===== config.mk =====
export PLATFORM = asap7
export DESIGN_NAME = score_counter
export DESIGN_NICKNAME = d
export VERILOG_FILES = /design/src/rtl/dino_pkg.sv /design/src/rtl/bcd_digit.sv /design/src/rtl/score_counter.sv
export SDC_FILE = /design/constraint.sdc
export NUM_CORES = 1
export LEC_CHECK = 0
export BUFFER_PORTS_ARGS = -buffer_cell BUFx4_ASAP7_75t_R
export CAP_MARGIN = 20
export CORE_AREA = 3 3 10.3 10.5
export CORNER = BC
export DETAILED_ROUTE_END_ITERATION = 7
export DIE_AREA = 0 0 13.3 13.5
export GPL_ROUTABILITY_DRIVEN = 0
export GPL_TIMING_DRIVEN = 0
export PLACE_DENSITY_LB_ADDON = 0.25
export SYNTH_ARGS = -nofsm -noshare
export SYNTH_HDL_FRONTEND = slang
export SYNTH_SLANG_ARGS = --single-unit

===== constraint.sdc =====
# times in ps, capacitances in fF
create_clock -name clk -period 686 [get_ports clk]
set_input_delay 34.3 -clock clk [delete_from_list [all_inputs] [get_ports clk]]
set_output_delay 34.3 -clock clk [all_outputs]
set_load 2 [all_outputs]

===== src/rtl/dino_pkg.sv =====
// Types and constants shared across the dino game blocks (score_counter, score_render).
package dino_pkg;

  localparam int BCD_W          = 4;
  localparam int DIGITS_DEFAULT = 4;

  typedef enum logic [1:0] {
    IDLE    = 2'd0,
    RUNNING = 2'd1,
    OVER    = 2'd2
  } score_state_t;

endpackage


===== src/rtl/bcd_digit.sv =====
// One packed-BCD digit incrementer; digits chain through inc_in/carry_out.
module bcd_digit
  import dino_pkg::*;
(
  input  logic [BCD_W-1:0] digit_in,
  input  logic             inc_in,
  output logic [BCD_W-1:0] digit_out,
  output logic             carry_out
);

  always_comb begin
    digit_out = digit_in;
    carry_out = 1'b0;
    if (inc_in) begin
      if (digit_in == 4'd9) begin
        digit_out = 4'd0;
        carry_out = 1'b1;
      end else begin
        digit_out = digit_in + 4'd1;
      end
    end
  end

endmodule


===== src/rtl/score_counter.sv =====
// Dino game score keeper: BCD score, session high score, 100-point milestone pulse.
// High score logic is built only when SCORE_HISCORE_EN is defined; otherwise hi_score is 0.
module score_counter
  import dino_pkg::*;
#(
  parameter int DIGITS              = DIGITS_DEFAULT,
  parameter int TICKS_PER_POINT     = 2,
  parameter int MILESTONE_EN_DIGITS = 2
) (
  input  logic                    clk,
  input  logic                    rst_n,
  input  logic                    game_tick,
  input  logic                    game_start_pulse,
  input  logic                    game_over_pulse,
  output logic [BCD_W*DIGITS-1:0] score,
  output logic [BCD_W*DIGITS-1:0] hi_score,
  output logic                    running,
  output logic                    milestone_pulse,
  output score_state_t            dbg_state
);

  localparam int SW = BCD_W * DIGITS;
  localparam int MW = BCD_W * MILESTONE_EN_DIGITS;
  localparam logic [7:0] PRESC_LAST = 8'(TICKS_PER_POINT - 1);

  score_state_t r_state;
  logic [SW-1:0] r_score;
  logic [7:0]    r_presc;
  logic          r_running;
  logic          r_milestone;

  logic [SW-1:0]   w_next;
  logic [DIGITS:0] w_carry;
  logic            w_all9;
  logic            w_low_zero;
  logic            w_go_over;

  // Chain is always fed a +1; its final carry doubles as the all-9s detect.
  assign w_carry[0] = 1'b1;

  for (genvar g = 0; g < DIGITS; g++) begin : g_digit
    bcd_digit u_digit (
      .digit_in  (r_score[g*BCD_W +: BCD_W]),
      .inc_in    (w_carry[g]),
      .digit_out (w_next[g*BCD_W +: BCD_W]),
      .carry_out (w_carry[g+1])
    );
  end

  assign w_all9     = w_carry[DIGITS];
  assign w_low_zero = (w_next[MW-1:0] == '0);
  assign w_go_over  = (r_state == RUNNING) && game_over_pulse;

  always_ff @(posedge clk or negedge rst_n) begin
    if (!rst_n) begin
      r_state     <= IDLE;
      r_score     <= '0;
      r_presc     <= '0;
      r_running   <= 1'b0;
      r_milestone <= 1'b0;
    end else begin
      r_milestone <= 1'b0;
      case (r_state)
        IDLE, OVER: begin
          if (game_start_pulse) begin
            r_state   <= RUNNING;
            r_running <= 1'b1;
            r_score   <= '0;
            r_presc   <= '0;
          end
        end
        RUNNING: begin
          if (game_over_pulse) begin
            r_state   <= OVER;
            r_running <= 1'b0;
          end else if (game_tick) begin
            if (r_presc == PRESC_LAST) begin
              r_presc <= '0;
              if (!w_all9) begin
                r_score     <= w_next;
                r_milestone <= w_low_zero;
              end
            end else begin
              r_presc <= r_presc + 8'd1;
            end
          end
        end
        default: begin
          r_state   <= IDLE;
          r_running <= 1'b0;
        end
      endcase
    end
  end

`ifdef SCORE_HISCORE_EN
  logic [SW-1:0] r_hi;

  // Most significant differing digit decides the order.
  function automatic logic bcd_gt(input logic [SW-1:0] a, input logic [SW-1:0] b);
    logic decided;
    logic gt;
    decided = 1'b0;
    gt      = 1'b0;
    for (int i = DIGITS - 1; i >= 0; i--) begin
      if (!decided && (a[i*BCD_W +: BCD_W] != b[i*BCD_W +: BCD_W])) begin
        decided = 1'b1;
        gt      = (a[i*BCD_W +: BCD_W] > b[i*BCD_W +: BCD_W]);
      end
    end
    return gt;
  endfunction

  always_ff @(posedge clk or negedge rst_n) begin
    if (!rst_n) begin
      r_hi <= '0;
    end else if (w_go_over && bcd_gt(r_score, r_hi)) begin
      r_hi <= r_score;
    end
  end

  assign hi_score = r_hi;
`else
  assign hi_score = '0;
`endif

  assign score           = r_score;
  assign running         = r_running;
  assign milestone_pulse = r_milestone;
  assign dbg_state       = r_state;

endmodule

==> results of run 1 <==
-- layer usage --
metal	routed length, µm	up-vias	global-route usage
M3	259	108	0.0740
M2	208	1071	0.0786
M5	34	0	0.0131
M7	0	-	0
M4	69	24	0.0205
M1	-	772	-
M6	0	0	0
-- metrics by stage --
stage | utilization | cells | total power, mW | hold WS (ps)
after floorplan | - | 233 | 0.115 | 17.4
after CTS | 0.625 | 314 | 0.170 | 10.8
after detailed placement | 0.614 | 309 | 0.136 | 42.5
after global routing | 0.625 | 314 | 0.176 | 7.78
final | 0.625 | 314 | 0.169 | 9.96
after global placement | 0.614 | 309 | 0.136 | 42.4
-- registers in the layout (all words and copies together) (netlist names) --
| register | cells |
|---|---|
| milestone_pulse | 1 |
| r_presc | 8 |
| score | 16 |
| dbg_state | 2 |
-- power groups by stage --
stage	clock network (mW)	logic (mW)	registers, mW
6_report	0.0343	0.0760	0.0590
3_5_place_dp	0	0.0761	0.0602
4_1_cts	0.0348	0.0764	0.0590
3_3_place_gp	0	0.0755	0.0601
2_1_floorplan	0	0.0554	0.0592
5_1_grt	0.0365	0.0802	0.0596
-- logic make-up after synthesis --
kind of cell    synth area share
simple gates               0.256
compound gates             0.210
buf+inv                    0.103
flops                      0.402
xor+xnor                  0.0252
other cells              0.00344
-- layout make-up --
| type | count | area (µm²) | area share |
|---|---|---|---|
| Tie cell | 43 | 1.88 | 0.0593 |
| Inverter | 22 | 1.02 | 0.0322 |
| Sequential cell | 27 | 10.2 | 0.323 |
| Multi-Input combinational cell | 120 | 12.5 | 0.394 |
| Timing Repair Buffer | 25 | 2.52 | 0.0795 |
| Tap cell | 52 | 1.52 | 0.0478 |
| Clock buffer | 4 | 0.452 | 0.0142 |
| Buffer | 21 | 1.60 | 0.0506 |
-- placed cells by master (no fill, tap or decap), types with 5 or more instances in the layout --
cell type / n
DFFASRHQNx1: 27
AO21x1: 21
OR3x1: 6
TIEHIx1: 27
TIELOx1: 16
OAI21x1: 7
OR4x1: 7
AND4x1: 6
AO32x1: 5
AND3x1: 13
AND2x2: 8
INVx1: 19
OR5x1: 6
BUFx4: 24
BUFx2: 24
NAND2x1: 9
-- worst min-delay path by stage --
stage               slack (ps)                  from  cells past startpoint                       end
floorplan                   17                 rst_n                      0  dbg_state[0]$_DFFE_PN0P_
global placement            42  score[8]$_DFFE_PN0P_                      1      score[8]$_DFFE_PN0P_
detailed placement          43  score[8]$_DFFE_PN0P_                      1      score[8]$_DFFE_PN0P_
CTS                         11                 rst_n                      2    r_presc[1]$_DFFE_PN0P_
global route                 8                 rst_n                      2    r_presc[1]$_DFFE_PN0P_
finish                      10                 rst_n                      2     score[11]$_DFFE_PN0P_
-- what timing repair did --
action,4_1_cts,5_1_grt
endpoints found under the setup margin,0,0
hold buffers,1,0
hold endpoints to repair,9,0
setup buffers,0,0
==> impl_results.html, run 1 <==
<table>
<tr><th>Metric</th><th>Value</th></tr>
<tr><th colspan="2">Final layout</th></tr>
<tr><td>Post-layout nets</td><td>268</td></tr>
<tr><td>Area Growth Syn to Fin</td><td>24.7%</td></tr>
<tr><td>Fraction of layout cells with a size suffix above 1</td><td>0.298</td></tr>
<tr><td>Fill count</td><td>302</td></tr>
<tr><td>Design area</td><td>between 30 and 40 µm²</td></tr>
<tr><td>Antenna diode count</td><td>0</td></tr>
<tr><th colspan="2">Worst setup path</th></tr>
<tr><td>Critical path startpoint</td><td>r_presc[6]$_DFFE_PN0P_</td></tr>
<tr><td>Critical Path Start Type</td><td>flip-flop</td></tr>
<tr><td>Buffers &amp; Inverters on Critical Path</td><td>0</td></tr>
<tr><td>FF-to-FF End</td><td>score[10]$_DFFE_PN0P_</td></tr>
<tr><td>WP data arrival</td><td>between 200 and 300 ps</td></tr>
<tr><td>Capturing element type of the critical path</td><td>flip-flop</td></tr>
<tr><td>Highest fanout seen on the critical path</td><td>10</td></tr>
<tr><td>Library cell contributing the largest single delay on the critical path</td><td>DFFASRHQNx1</td></tr>
<tr><td>Stage delay of the slowest cell on the critical path</td><td>about 58 ps</td></tr>
<tr><td>Capture point of the worst path</td><td>score[10]$_DFFE_PN0P_</td></tr>
<tr><td>Total stage count of the critical path</td><td>6</td></tr>
<tr><td>Setup slack on the worst flop-to-flop path</td><td>between 400 and 500 ps</td></tr>
<tr><td>Worst r2r src</td><td>r_presc[6]$_DFFE_PN0P_</td></tr>
<tr><td>Cell type group with the largest total delay on the critical path</td><td>simple AND/OR/NAND/NOR gates</td></tr>
<tr><td>Critical path data required time</td><td>712 ps</td></tr>
<tr><td>Worst setup path class</td><td>flip-flop to flip-flop</td></tr>
<tr><td>Critical path, cell by cell</td><td>AND4x1 &gt; AND5x2 &gt; OAI22x1 &gt; OR5x1 &gt; XNOR2x2 &gt; AND2x2</td></tr>
<tr><td>R2R depth</td><td>6</td></tr>
<tr><th colspan="2">Logic synthesis</th></tr>
<tr><td>Netlist Area Pre-Place</td><td>around 25 µm²</td></tr>
<tr><td>Count of mapped cells out of synthesis</td><td>192</td></tr>
<tr><td>Dominant cell by count in the synthesized netlist</td><td>DFFASRHQNx1</td></tr>
<tr><td>Sequential-to-total area share from yosys stat</td><td>0.402</td></tr>
<tr><td>Post-synthesis cell type count</td><td>32</td></tr>
<tr><td>Ys async rst share</td><td>1.00</td></tr>
<tr><td>Top cell types by occurrence after synthesis</td><td>DFFASRHQNx1, AO21x1, BUFx2</td></tr>
<tr><td>Avg Cell Area, Syn</td><td>between 0.1 and 0.15 µm²</td></tr>
<tr><td>Commonest register cell after synthesis</td><td>DFFASRHQNx1</td></tr>
<tr><td>Post-synth top area share</td><td>0.402</td></tr>
<tr><td>Number of synthesized register bits</td><td>27</td></tr>
<tr><td>Count of warnings emitted by yosys</td><td>1</td></tr>
<tr><td>Dominant cells by area after synthesis</td><td>DFFASRHQNx1, AO21x1, BUFx2</td></tr>
<tr><td>Biggest area consumer among synthesized cells</td><td>DFFASRHQNx1</td></tr>
<tr><th colspan="2">Clock network</th></tr>
<tr><td>Count of instances resized after the clock tree is built</td><td>0</td></tr>
<tr><td>Clock latency on the worst-skew pair</td><td>39 ps</td></tr>
<tr><td>Buffer type at the clock tree root</td><td>BUFx2</td></tr>
<tr><td>Clock transition at the register clock pins on the worst setup and hold paths after CTS</td><td>between 30 and 40 ps</td></tr>
<tr><td>TritonCTS clock tree</td><td>done</td></tr>
<tr><td>Num CTS Buffers</td><td>3</td></tr>
<tr><td>Number of clock sinks</td><td>27</td></tr>
<tr><td>H-Tree Level Count</td><td>1</td></tr>
<tr><td>Clock Path Buffers</td><td>2</td></tr>
<tr><th colspan="2">Placed design</th></tr>
<tr><td>Minimum setup slack after placement</td><td>around 440 ps</td></tr>
<tr><td>Number of buffers inserted by port buffering</td><td>24</td></tr>
<tr><td>Placed Area</td><td>about 31 µm²</td></tr>
<tr><td>DP HPWL</td><td>between 400 and 500 µm</td></tr>
<tr><th colspan="2">Routing</th></tr>
<tr><td>DRC errors left</td><td>0</td></tr>
<tr><td>Per-cell via count in the routed design</td><td>roughly 6.3</td></tr>
<tr><td>Total via count in the routed design</td><td>1975</td></tr>
<tr><td>Number of iterations in the first detailed-routing pass</td><td>2</td></tr>
<tr><td>Antenna viol nets, final</td><td>0</td></tr>
<tr><td>Final routed wirelength across all metal layers</td><td>~570 µm</td></tr>
<tr><td>Iteration-0 DRC count of the detailed router</td><td>66</td></tr>
<tr><td>DR WL/cell</td><td>around 1.8 µm</td></tr>
<tr><th colspan="2">Timing</th></tr>
<tr><td>Final clock period utilization by the worst path</td><td>0.363</td></tr>
<tr><td>Highest achievable clock rate</td><td>4010 MHz</td></tr>
<tr><td>Pins over their slew limit</td><td>0</td></tr>
<tr><td>Unrepaired setup endpoints after global routing</td><td>false</td></tr>
<tr><td>Worst-case headroom to the max-slew limit</td><td>0.786</td></tr>
<tr><td>Total Neg Setup Slack</td><td>0 ps</td></tr>
<tr><td>Endpoints failing setup</td><td>0</td></tr>
<tr><td>Clock period minus final worst setup slack</td><td>roughly 250 ps</td></tr>
<tr><td>Hold violation total from the final report</td><td>0</td></tr>
<tr><td>Setup slack of the critical path after layout</td><td>around 440 ps</td></tr>
<tr><td>Worst Max-Slew Pin Slew</td><td>around 70 ps</td></tr>
<tr><td>Final worst clock skew</td><td>around 4.7 ps</td></tr>
<tr><th colspan="2">Status</th></tr>
<tr><td>Run status</td><td>finished clean</td></tr>
<tr><th colspan="2">Die</th></tr>
<tr><td>Initial core utilization</td><td>0.501</td></tr>
<tr><td>Core footprint</td><td>50.8 µm²</td></tr>
<tr><td>DIE AREA</td><td>180 µm²</td></tr>
<tr><td>Die outline width</td><td>about 13 µm</td></tr>
<tr><td>Rows</td><td>26</td></tr>
<tr><td>IO Pins</td><td>41</td></tr>
<tr><td>Die Height</td><td>approximately 14 µm</td></tr>
<tr><th colspan="2">Power</th></tr>
<tr><td>Portion of total power attributed to the clock network</td><td>0.203</td></tr>
<tr><td>Fraction of power consumed by combinational cells</td><td>0.449</td></tr>
<tr><td>Worst-case vdd ir drop</td><td>between 1 and 1.5 mV</td></tr>
<tr><td>Power per standard cell area</td><td>around 5300 nW/µm²</td></tr>
<tr><td>P_int</td><td>between 0.1 and 0.15 mW</td></tr>
<tr><td>Leak</td><td>16.1 nW</td></tr>
<tr><td>Net switching power figure</td><td>~0.069 mW</td></tr>
<tr><td>Fraction of power spent switching nets</td><td>0.406</td></tr>
<tr><td>Fraction of power consumed by sequential logic</td><td>0.349</td></tr>
<tr><th colspan="2">Flow run</th></tr>
<tr><td>Max cap viols</td><td>0</td></tr>
<tr><th colspan="2">Global route</th></tr>
<tr><td>Maximum number of pins on one net before global-route repair</td><td>28</td></tr>
<tr><td>First-pass GRT wire length</td><td>~900 µm</td></tr>
<tr><td>Number of global-route vias before repair</td><td>1791</td></tr>
<tr><td>Total routing resource utilization after global routing</td><td>0.0382</td></tr>
<tr><td>Grt ovf</td><td>0</td></tr>
<tr><th colspan="2">Worst hold path</th></tr>
<tr><td>Path category of the worst min-delay check</td><td>input port to asynchronous set/reset pin</td></tr>
</table>
(Power assumes the default switching activity.)
==> run 2, diff against run 1 <==
- clock period: 686 -> 230 ps (I/O delays scaled with it)
==> run 2 against run 1 <==
Effect of this change: sequential share of layout area down 0.75 points; critical endpoint is now score[11]$_DFFE_PN0P_; fmax up 9.7%; setup slack worse by 430 ps; first-iteration DRC count unchanged.
==> impl_results.html, run 2 (synthesized netlist as in run 1, its figures left out) <==
<table>
<tr><th>Metric</th><th>Value</th></tr>
<tr><th colspan="2">Global route</th></tr>
<tr><td>Global routing usage on M2</td><td>0.0801</td></tr>
<tr><td>M4 track demand over resource in global routing</td><td>0.0205</td></tr>
<tr><td>Number of global-route vias before repair</td><td>1841</td></tr>
<tr><td>M3 Use GR</td><td>0.0760</td></tr>
<tr><td>First-pass GRT wire length</td><td>923 µm</td></tr>
<tr><td>Grt ovf</td><td>0</td></tr>
<tr><td>Total routing resource utilization after global routing</td><td>0.0390</td></tr>
<tr><td>Global route hottest layer</td><td>M2</td></tr>
<tr><td>Maximum number of pins on one net before global-route repair</td><td>28</td></tr>
<tr><th colspan="2">Worst setup path</th></tr>
<tr><td>Worst setup path class</td><td>flip-flop to flip-flop</td></tr>
<tr><td>Critical path, cell by cell</td><td>BUFx6f &gt; INVx3 &gt; OR5x1 &gt; OR5x1 &gt; AO21x2 &gt; OA211x2 &gt; AO21x2</td></tr>
<tr><td>Stage delay of the slowest cell on the critical path</td><td>roughly 47 ps</td></tr>
<tr><td>Highest fanout seen on the critical path</td><td>7</td></tr>
<tr><td>R2R depth</td><td>7</td></tr>
<tr><td>Library cell contributing the largest single delay on the critical path</td><td>DFFASRHQNx1</td></tr>
<tr><td>Critical Path Start Type</td><td>flip-flop</td></tr>
<tr><td>FF-to-FF End</td><td>score[11]$_DFFE_PN0P_</td></tr>
<tr><td>Capturing element type of the critical path</td><td>flip-flop</td></tr>
<tr><td>WP data arrival</td><td>approximately 260 ps</td></tr>
<tr><td>Setup slack on the worst flop-to-flop path</td><td>just over 3 ps</td></tr>
<tr><td>Worst r2r src</td><td>score[1]$_DFFE_PN0P_</td></tr>
<tr><td>Critical path data required time</td><td>around 270 ps</td></tr>
<tr><th colspan="2">Timing</th></tr>
<tr><td>Endpoints failing setup</td><td>0</td></tr>
<tr><td>Highest achievable clock rate</td><td>4410 MHz</td></tr>
<tr><td>Final worst clock skew</td><td>4.86 ps</td></tr>
<tr><td>Worst-case hold slack</td><td>2.24 ps</td></tr>
<tr><td>Pins over their slew limit</td><td>0</td></tr>
<tr><td>Unrepaired setup endpoints after global routing</td><td>true</td></tr>
<tr><td>Final clock period utilization by the worst path</td><td>0.987</td></tr>
<tr><td>Clock period minus final worst setup slack</td><td>roughly 230 ps</td></tr>
<tr><td>Setup slack of the critical path after layout</td><td>roughly 3 ps</td></tr>
<tr><td>Worst Max-Slew Pin Slew</td><td>between 80 and 90 ps</td></tr>
<tr><td>Worst-case headroom to the max-slew limit</td><td>0.737</td></tr>
<tr><td>Hold violation total from the final report</td><td>0</td></tr>
<tr><th colspan="2">Clock network</th></tr>
<tr><td>Num CTS Buffers</td><td>3</td></tr>
<tr><td>Clock transition at the register clock pins on the worst setup and hold paths after CTS</td><td>35 ps</td></tr>
<tr><td>H-Tree Level Count</td><td>1</td></tr>
<tr><td>Clock latency on the worst-skew pair</td><td>a little under 40 ps</td></tr>
<tr><td>Number of clock sinks</td><td>27</td></tr>
<tr><td>TritonCTS clock tree</td><td>done</td></tr>
<tr><td>Clock Path Buffers</td><td>2</td></tr>
<tr><td>Buffer type at the clock tree root</td><td>BUFx2</td></tr>
<tr><th colspan="2">Placed design</th></tr>
<tr><td>Minimum setup slack after placement</td><td>-11.9 ps</td></tr>
<tr><td>Number of buffers inserted by port buffering</td><td>24</td></tr>
<tr><td>Placed Area</td><td>between 30 and 40 µm²</td></tr>
<tr><td>DP HPWL</td><td>between 400 and 500 µm</td></tr>
<tr><th colspan="2">Die</th></tr>
<tr><td>Die Height</td><td>13.5 µm</td></tr>
<tr><td>Initial core utilization</td><td>0.501</td></tr>
<tr><td>Die outline width</td><td>about 13 µm</td></tr>
<tr><td>DIE AREA</td><td>roughly 180 µm²</td></tr>
<tr><td>IO Pins</td><td>41</td></tr>
<tr><td>Core footprint</td><td>50.8 µm²</td></tr>
<tr><td>Rows</td><td>26</td></tr>
<tr><th colspan="2">Routing</th></tr>
<tr><td>Final routed wirelength across all metal layers</td><td>slightly below 600 µm</td></tr>
<tr><td>Per-cell via count in the routed design</td><td>6.35</td></tr>
<tr><td>Total via count in the routed design</td><td>2051</td></tr>
<tr><td>Iteration-0 DRC count of the detailed router</td><td>between 60 and 70</td></tr>
<tr><td>DRC errors left</td><td>0</td></tr>
<tr><td>Antenna viol nets, final</td><td>0</td></tr>
<tr><td>Number of iterations in the first detailed-routing pass</td><td>3</td></tr>
<tr><td>DR WL/cell</td><td>~1.8 µm</td></tr>
<tr><th colspan="2">Power</th></tr>
<tr><td>Worst-case vdd ir drop</td><td>between 4 and 5 mV</td></tr>
<tr><td>Total design power</td><td>just over 0.5 mW</td></tr>
<tr><td>Power per standard cell area</td><td>around 16000 nW/µm²</td></tr>
<tr><td>Leak</td><td>approximately 17 nW</td></tr>
<tr><th colspan="2">Final layout</th></tr>
<tr><td>Utilization of the core after routing</td><td>0.639</td></tr>
<tr><td>Antenna diode count</td><td>0</td></tr>
<tr><td>Max FFs per register</td><td>16</td></tr>
<tr><td>Fraction of layout cells with a size suffix above 1</td><td>0.325</td></tr>
<tr><td>Post-layout nets</td><td>about 280</td></tr>
<tr><td>Area Growth Syn to Fin</td><td>27.7%</td></tr>
<tr><td>Design area</td><td>roughly 32 µm²</td></tr>
<tr><td>Multi-input logic area</td><td>12.5 µm²</td></tr>
<tr><td>Fill count</td><td>just over 300</td></tr>
<tr><td>FF/Latch Area</td><td>just over 10 µm²</td></tr>
<tr><td>Most frequent cells in the layout</td><td>BUFx2, DFFASRHQNx1, TIEHIx1, BUFx4, AO21x1</td></tr>
<tr><th colspan="2">Worst hold path</th></tr>
<tr><td>Min-Delay Startpoint</td><td>game_over_pulse</td></tr>
<tr><td>Worst Hold Path Cells</td><td>3</td></tr>
<tr><td>Path category of the worst min-delay check</td><td>input port to flip-flop</td></tr>
<tr><td>Destination of the worst hold path</td><td>dbg_state[0]$_DFFE_PN0P_</td></tr>
<tr><th colspan="2">Status</th></tr>
<tr><td>Run status</td><td>finished clean</td></tr>
<tr><th colspan="2">Flow run</th></tr>
<tr><td>Max cap viols</td><td>0</td></tr>
</table>
[run 2: changes by cell type in the layout (fill, tap and decap cells not counted)]
cell / previous run / this run
AO21x1: 21 / 20
AO21x2: 1 / 2
BUFx2: 24 / 27
BUFx3: 0 / 6
[run 2: layout make-up]
class,count,area share
Multi-Input combinational cell,120,0.385
Sequential cell,27,0.315
Timing Repair Buffer,34,0.101
Tie cell,43,0.0579
Buffer,21,0.0494
Tap cell,52,0.0467
Inverter,22,0.0314
Clock buffer,4,0.0139
[run 2: metrics by stage]
step	instances	TNS, ps
2_1_floorplan	233	0
3_3_place_gp	309	-20.4
3_5_place_dp	309	-26.9
4_1_cts	322	0
5_1_grt	323	-2.29
6_report	323	0
[run 2: worst max-delay path, delay by kind of cell (launching register included)]
family	cells	cell delay [ps]
and+or+nand+nor	2	78
AOI/OAI and AO/OA	3	73
DFF	1	47
buffers and inverters	2	24
[run 2: repair_timing]
action | in CTS | in global routing
pin swaps | 2 | 5
setup buffers | 5 | 1
hold endpoints to repair | 28 | 0
setup endpoints to repair | 6 | 2
hold buffers | 4 | 0
resized for setup | 1 | 0
[run 2: power by group]
| part | internal [mW] | switching [mW] | total [mW] |
|---|---|---|---|
| logic | 0.114 | 0.127 | 0.241 |
| clock network | 0.0476 | 0.0547 | 0.102 |
| registers | 0.149 | 0.0260 | 0.175 |
[run 2: how the worst max path moves through the flow]
stage,from,endpoint,slack [ps],cells after the start
global placement,r_presc[6]$_DFFE_PN0P_,score[10]$_DFFE_PN0P_,-10,6
CTS,r_presc[4]$_DFFE_PN0P_,score[10]$_DFFE_PN0P_,2,6
floorplan,r_presc[6]$_DFFE_PN0P_,score[10]$_DFFE_PN0P_,1,6
detailed placement,score[2]$_DFFE_PN0P_,score[11]$_DFFE_PN0P_,-12,6
global route,score[2]$_DFFE_PN0P_,score[11]$_DFFE_PN0P_,-2,6
finish,score[1]$_DFFE_PN0P_,score[11]$_DFFE_PN0P_,3,7
[run 2: routing by layer]
metal	vias to the layer above	wire, µm	share of wire
M4	26	72	0.12
M1	790	-	-
M6	0	0	0
M3	115	269	0.46
M7	-	0	0
M5	0	36	0.061
M2	1120	212	0.36
==> run 3, diff against run 2 <==
- clock period: 230 -> 260 ps (I/O delays scaled with it)
==> run 3 against run 2 <==
Effect of this change: total power is 13% lower; critical path depth fell by 1; utilization is 1.1 points lower; critical endpoint is now score[10]$_DFFE_PN0P_; non-clock buffer count shrank 6; via count shrank 4.2%; sequential share of layout area increased by 0.53 points.
==> impl_results.html, run 3 (synthesized netlist as in run 1, its figures left out) <==
<table>
<tr><th>Metric</th><th>Value</th></tr>
<tr><th colspan="2">Status</th></tr>
<tr><td>Run status</td><td>finished clean</td></tr>
<tr><th colspan="2">Clock network</th></tr>
<tr><td>Clock transition at the register clock pins on the worst setup and hold paths after CTS</td><td>about 35 ps</td></tr>
<tr><td>Buffer type at the clock tree root</td><td>BUFx2</td></tr>
<tr><td>TritonCTS clock tree</td><td>done</td></tr>
<tr><td>Hold-fix buffers at CTS</td><td>4</td></tr>
<tr><td>Post CTS Setup Buffer Count</td><td>0</td></tr>
<tr><td>Number of clock sinks</td><td>27</td></tr>
<tr><td>H-Tree Level Count</td><td>1</td></tr>
<tr><td>Count of instances resized after the clock tree is built</td><td>0</td></tr>
<tr><td>Num CTS Buffers</td><td>3</td></tr>
<tr><td>Clock latency on the worst-skew pair</td><td>a little under 40 ps</td></tr>
<tr><td>Clock Path Buffers</td><td>2</td></tr>
<tr><th colspan="2">Final layout</th></tr>
<tr><td>Non-Filler Instances</td><td>roughly 320</td></tr>
<tr><td>Area Growth Syn to Fin</td><td>25.6%</td></tr>
<tr><td>Post-layout nets</td><td>between 200 and 300</td></tr>
<tr><td>Max FFs per register</td><td>16</td></tr>
<tr><td>Antenna diode count</td><td>0</td></tr>
<tr><td>Fraction of layout cells with a size suffix above 1</td><td>0.306</td></tr>
<tr><td>Most frequent cells in the layout</td><td>BUFx2, DFFASRHQNx1, TIEHIx1, BUFx4, AO21x1</td></tr>
<tr><td>Utilization of the core after routing</td><td>0.629</td></tr>
<tr><th colspan="2">Power</th></tr>
<tr><td>Leak</td><td>16.2 nW</td></tr>
<tr><td>Fraction of power consumed by combinational cells</td><td>0.451</td></tr>
<tr><td>Portion of total power attributed to the clock network</td><td>0.202</td></tr>
<tr><td>Fraction of power consumed by sequential logic</td><td>0.347</td></tr>
<tr><td>Fraction of power spent switching nets</td><td>0.405</td></tr>
<tr><td>Worst-case vdd ir drop</td><td>between 3 and 4 mV</td></tr>
<tr><td>P_int</td><td>around 0.27 mW</td></tr>
<tr><td>Power per standard cell area</td><td>approximately 14000 nW/µm²</td></tr>
<tr><td>Net switching power figure</td><td>0.182 mW</td></tr>
<tr><th colspan="2">Timing</th></tr>
<tr><td>Endpoints failing setup</td><td>0</td></tr>
<tr><td>Pins over their slew limit</td><td>0</td></tr>
<tr><td>Setup slack of the critical path after layout</td><td>between 10 and 15 ps</td></tr>
<tr><td>Worst-case headroom to the max-slew limit</td><td>0.734</td></tr>
<tr><td>Unrepaired setup endpoints after global routing</td><td>false</td></tr>
<tr><td>Final clock period utilization by the worst path</td><td>0.958</td></tr>
<tr><td>Worst Max-Slew Pin Slew</td><td>~85 ps</td></tr>
<tr><td>Highest achievable clock rate</td><td>4010 MHz</td></tr>
<tr><td>Clock period minus final worst setup slack</td><td>approximately 250 ps</td></tr>
<tr><td>Total Neg Setup Slack</td><td>0 ps</td></tr>
<tr><td>Final worst clock skew</td><td>about 4.6 ps</td></tr>
<tr><td>Hold violation total from the final report</td><td>0</td></tr>
<tr><th colspan="2">Worst hold path</th></tr>
<tr><td>Min-Delay Startpoint</td><td>game_over_pulse</td></tr>
<tr><td>Path category of the worst min-delay check</td><td>input port to flip-flop</td></tr>
<tr><td>Destination of the worst hold path</td><td>dbg_state[0]$_DFFE_PN0P_</td></tr>
<tr><td>Worst Hold Path Cells</td><td>3</td></tr>
<tr><th colspan="2">Worst setup path</th></tr>
<tr><td>Worst r2r src</td><td>r_presc[6]$_DFFE_PN0P_</td></tr>
<tr><td>Critical path, cell by cell</td><td>AND4x1 &gt; AND5x2 &gt; OAI22x1 &gt; OR5x1 &gt; XNOR2x2 &gt; AND2x2</td></tr>
<tr><td>Worst setup path class</td><td>flip-flop to flip-flop</td></tr>
<tr><td>Highest fanout seen on the critical path</td><td>10</td></tr>
<tr><td>Critical Path Start Type</td><td>flip-flop</td></tr>
<tr><td>FF-to-FF End</td><td>score[10]$_DFFE_PN0P_</td></tr>
<tr><td>WP data arrival</td><td>~280 ps</td></tr>
<tr><td>Buffers &amp; Inverters on Critical Path</td><td>0</td></tr>
<tr><td>Cell type group with the largest total delay on the critical path</td><td>simple AND/OR/NAND/NOR gates</td></tr>
<tr><td>Stage delay of the slowest cell on the critical path</td><td>58 ps</td></tr>
<tr><td>Setup slack on the worst flop-to-flop path</td><td>around 11 ps</td></tr>
<tr><td>R2R depth</td><td>6</td></tr>
<tr><td>Library cell contributing the largest single delay on the critical path</td><td>DFFASRHQNx1</td></tr>
<tr><td>Capturing element type of the critical path</td><td>flip-flop</td></tr>
<tr><td>Critical path data required time</td><td>286 ps</td></tr>
<tr><th colspan="2">Routing</th></tr>
<tr><td>Iteration-0 DRC count of the detailed router</td><td>36</td></tr>
<tr><td>Antenna viol nets, final</td><td>0</td></tr>
<tr><td>Routed length on M4</td><td>roughly 68 µm</td></tr>
<tr><td>M3 WL post-DR</td><td>between 200 and 300 µm</td></tr>
<tr><td>Final routed wirelength across all metal layers</td><td>roughly 570 µm</td></tr>
<tr><td>Per-cell via count in the routed design</td><td>6.20</td></tr>
<tr><td>DR WL/cell</td><td>between 1.5 and 2 µm</td></tr>
<tr><td>Total via count in the routed design</td><td>roughly 2000</td></tr>
<tr><td>Number of iterations in the first detailed-routing pass</td><td>2</td></tr>
<tr><td>Wire length on M2</td><td>about 210 µm</td></tr>
<tr><td>DRC errors left</td><td>0</td></tr>
<tr><td>Highest routed layer</td><td>M5</td></tr>
<tr><th colspan="2">Die</th></tr>
<tr><td>Rows</td><td>26</td></tr>
<tr><td>Initial core utilization</td><td>0.501</td></tr>
<tr><td>Core footprint</td><td>around 51 µm²</td></tr>
<tr><td>IO Pins</td><td>just over 40</td></tr>
<tr><td>DIE AREA</td><td>180 µm²</td></tr>
<tr><td>Die outline width</td><td>about 13 µm</td></tr>
<tr><td>Die Height</td><td>between 10 and 15 µm</td></tr>
<tr><th colspan="2">Global route</th></tr>
<tr><td>Maximum number of pins on one net before global-route repair</td><td>28</td></tr>
<tr><td>First-pass GRT wire length</td><td>910 µm</td></tr>
<tr><td>Grt ovf</td><td>0</td></tr>
<tr><td>Total routing resource utilization after global routing</td><td>0.0385</td></tr>
<tr><td>Number of global-route vias before repair</td><td>1808</td></tr>
<tr><th colspan="2">Placed design</th></tr>
<tr><td>Dpl cells</td><td>between 300 and 400</td></tr>
<tr><td>DP HPWL</td><td>between 400 and 500 µm</td></tr>
<tr><td>Minimum setup slack after placement</td><td>18.1 ps</td></tr>
<tr><td>Number of buffers inserted by port buffering</td><td>24</td></tr>
<tr><th colspan="2">Flow run</th></tr>
<tr><td>Max cap viols</td><td>0</td></tr>
</table>
-- run 3: cell types whose count changed in the layout (fill, tap and decap cells not counted) --
cell    change
AO21x1      +1
AO21x2      -1
BUFx3       -6
-- run 3: worst register-to-register path, stage by stage (launching register included) --
cell,delay [ps]
DFFASRHQNx1,58
AND4x1,27
AND5x2,33
OAI22x1,30
OR5x1,50
XNOR2x2,25
AND2x2,14
-- run 3: worst max path at each step --
stage / to / startpoint / slack, ps / cells past startpoint
finish: score[10]$_DFFE_PN0P_ / r_presc[6]$_DFFE_PN0P_ / 11 / 6
global route: score[11]$_DFFE_PN0P_ / score[2]$_DFFE_PN0P_ / 3 / 6
CTS: score[10]$_DFFE_PN0P_ / r_presc[6]$_DFFE_PN0P_ / 12 / 6
detailed placement: score[11]$_DFFE_PN0P_ / score[2]$_DFFE_PN0P_ / 18 / 6
global placement: score[10]$_DFFE_PN0P_ / r_presc[6]$_DFFE_PN0P_ / 20 / 6
floorplan: score[10]$_DFFE_PN0P_ / r_presc[6]$_DFFE_PN0P_ / 31 / 6
-- run 3: final cells by class --
cell class / instances / area (µm²)
buffer: 21 / 1.60
clock buffer: 4 / 0.452
fill: 302 / 18.9
inverter: 22 / 1.02
multi-input combinational: 120 / 12.5
sequential: 27 / 10.2
tap: 52 / 1.52
tie: 43 / 1.88
timing repair buffer: 28 / 2.74
-- run 3: metrics by stage --
step | hold slack [ps] | total power, mW | instance area [µm²]
after floorplan | -3.90 | 0.302 | 27.2
after global placement | 22.8 | 0.358 | 31.2
after detailed placement | 22.9 | 0.360 | 31.2
after CTS | 1.67 | 0.451 | 31.9
after global routing | 1.92 | 0.467 | 31.9
final | 2.95 | 0.449 | 31.9
-- run 3: per-layer routing --
layer	track usage	up-vias
M5	0.0131	0
M4	0.0205	24
M1	-	778
M3	0.0750	104
M6	0	0
M2	0.0788	1059
M7	0	-
-- run 3: power by group through the flow --
stage          clock network, mW  logic, mW  registers, mW
5_1_grt                   0.0962      0.214          0.157
6_report                  0.0908      0.202          0.156
3_3_place_gp                   0      0.199          0.159
2_1_floorplan                  0      0.146          0.156
4_1_cts                   0.0918      0.203          0.156
3_5_place_dp                   0      0.201          0.159
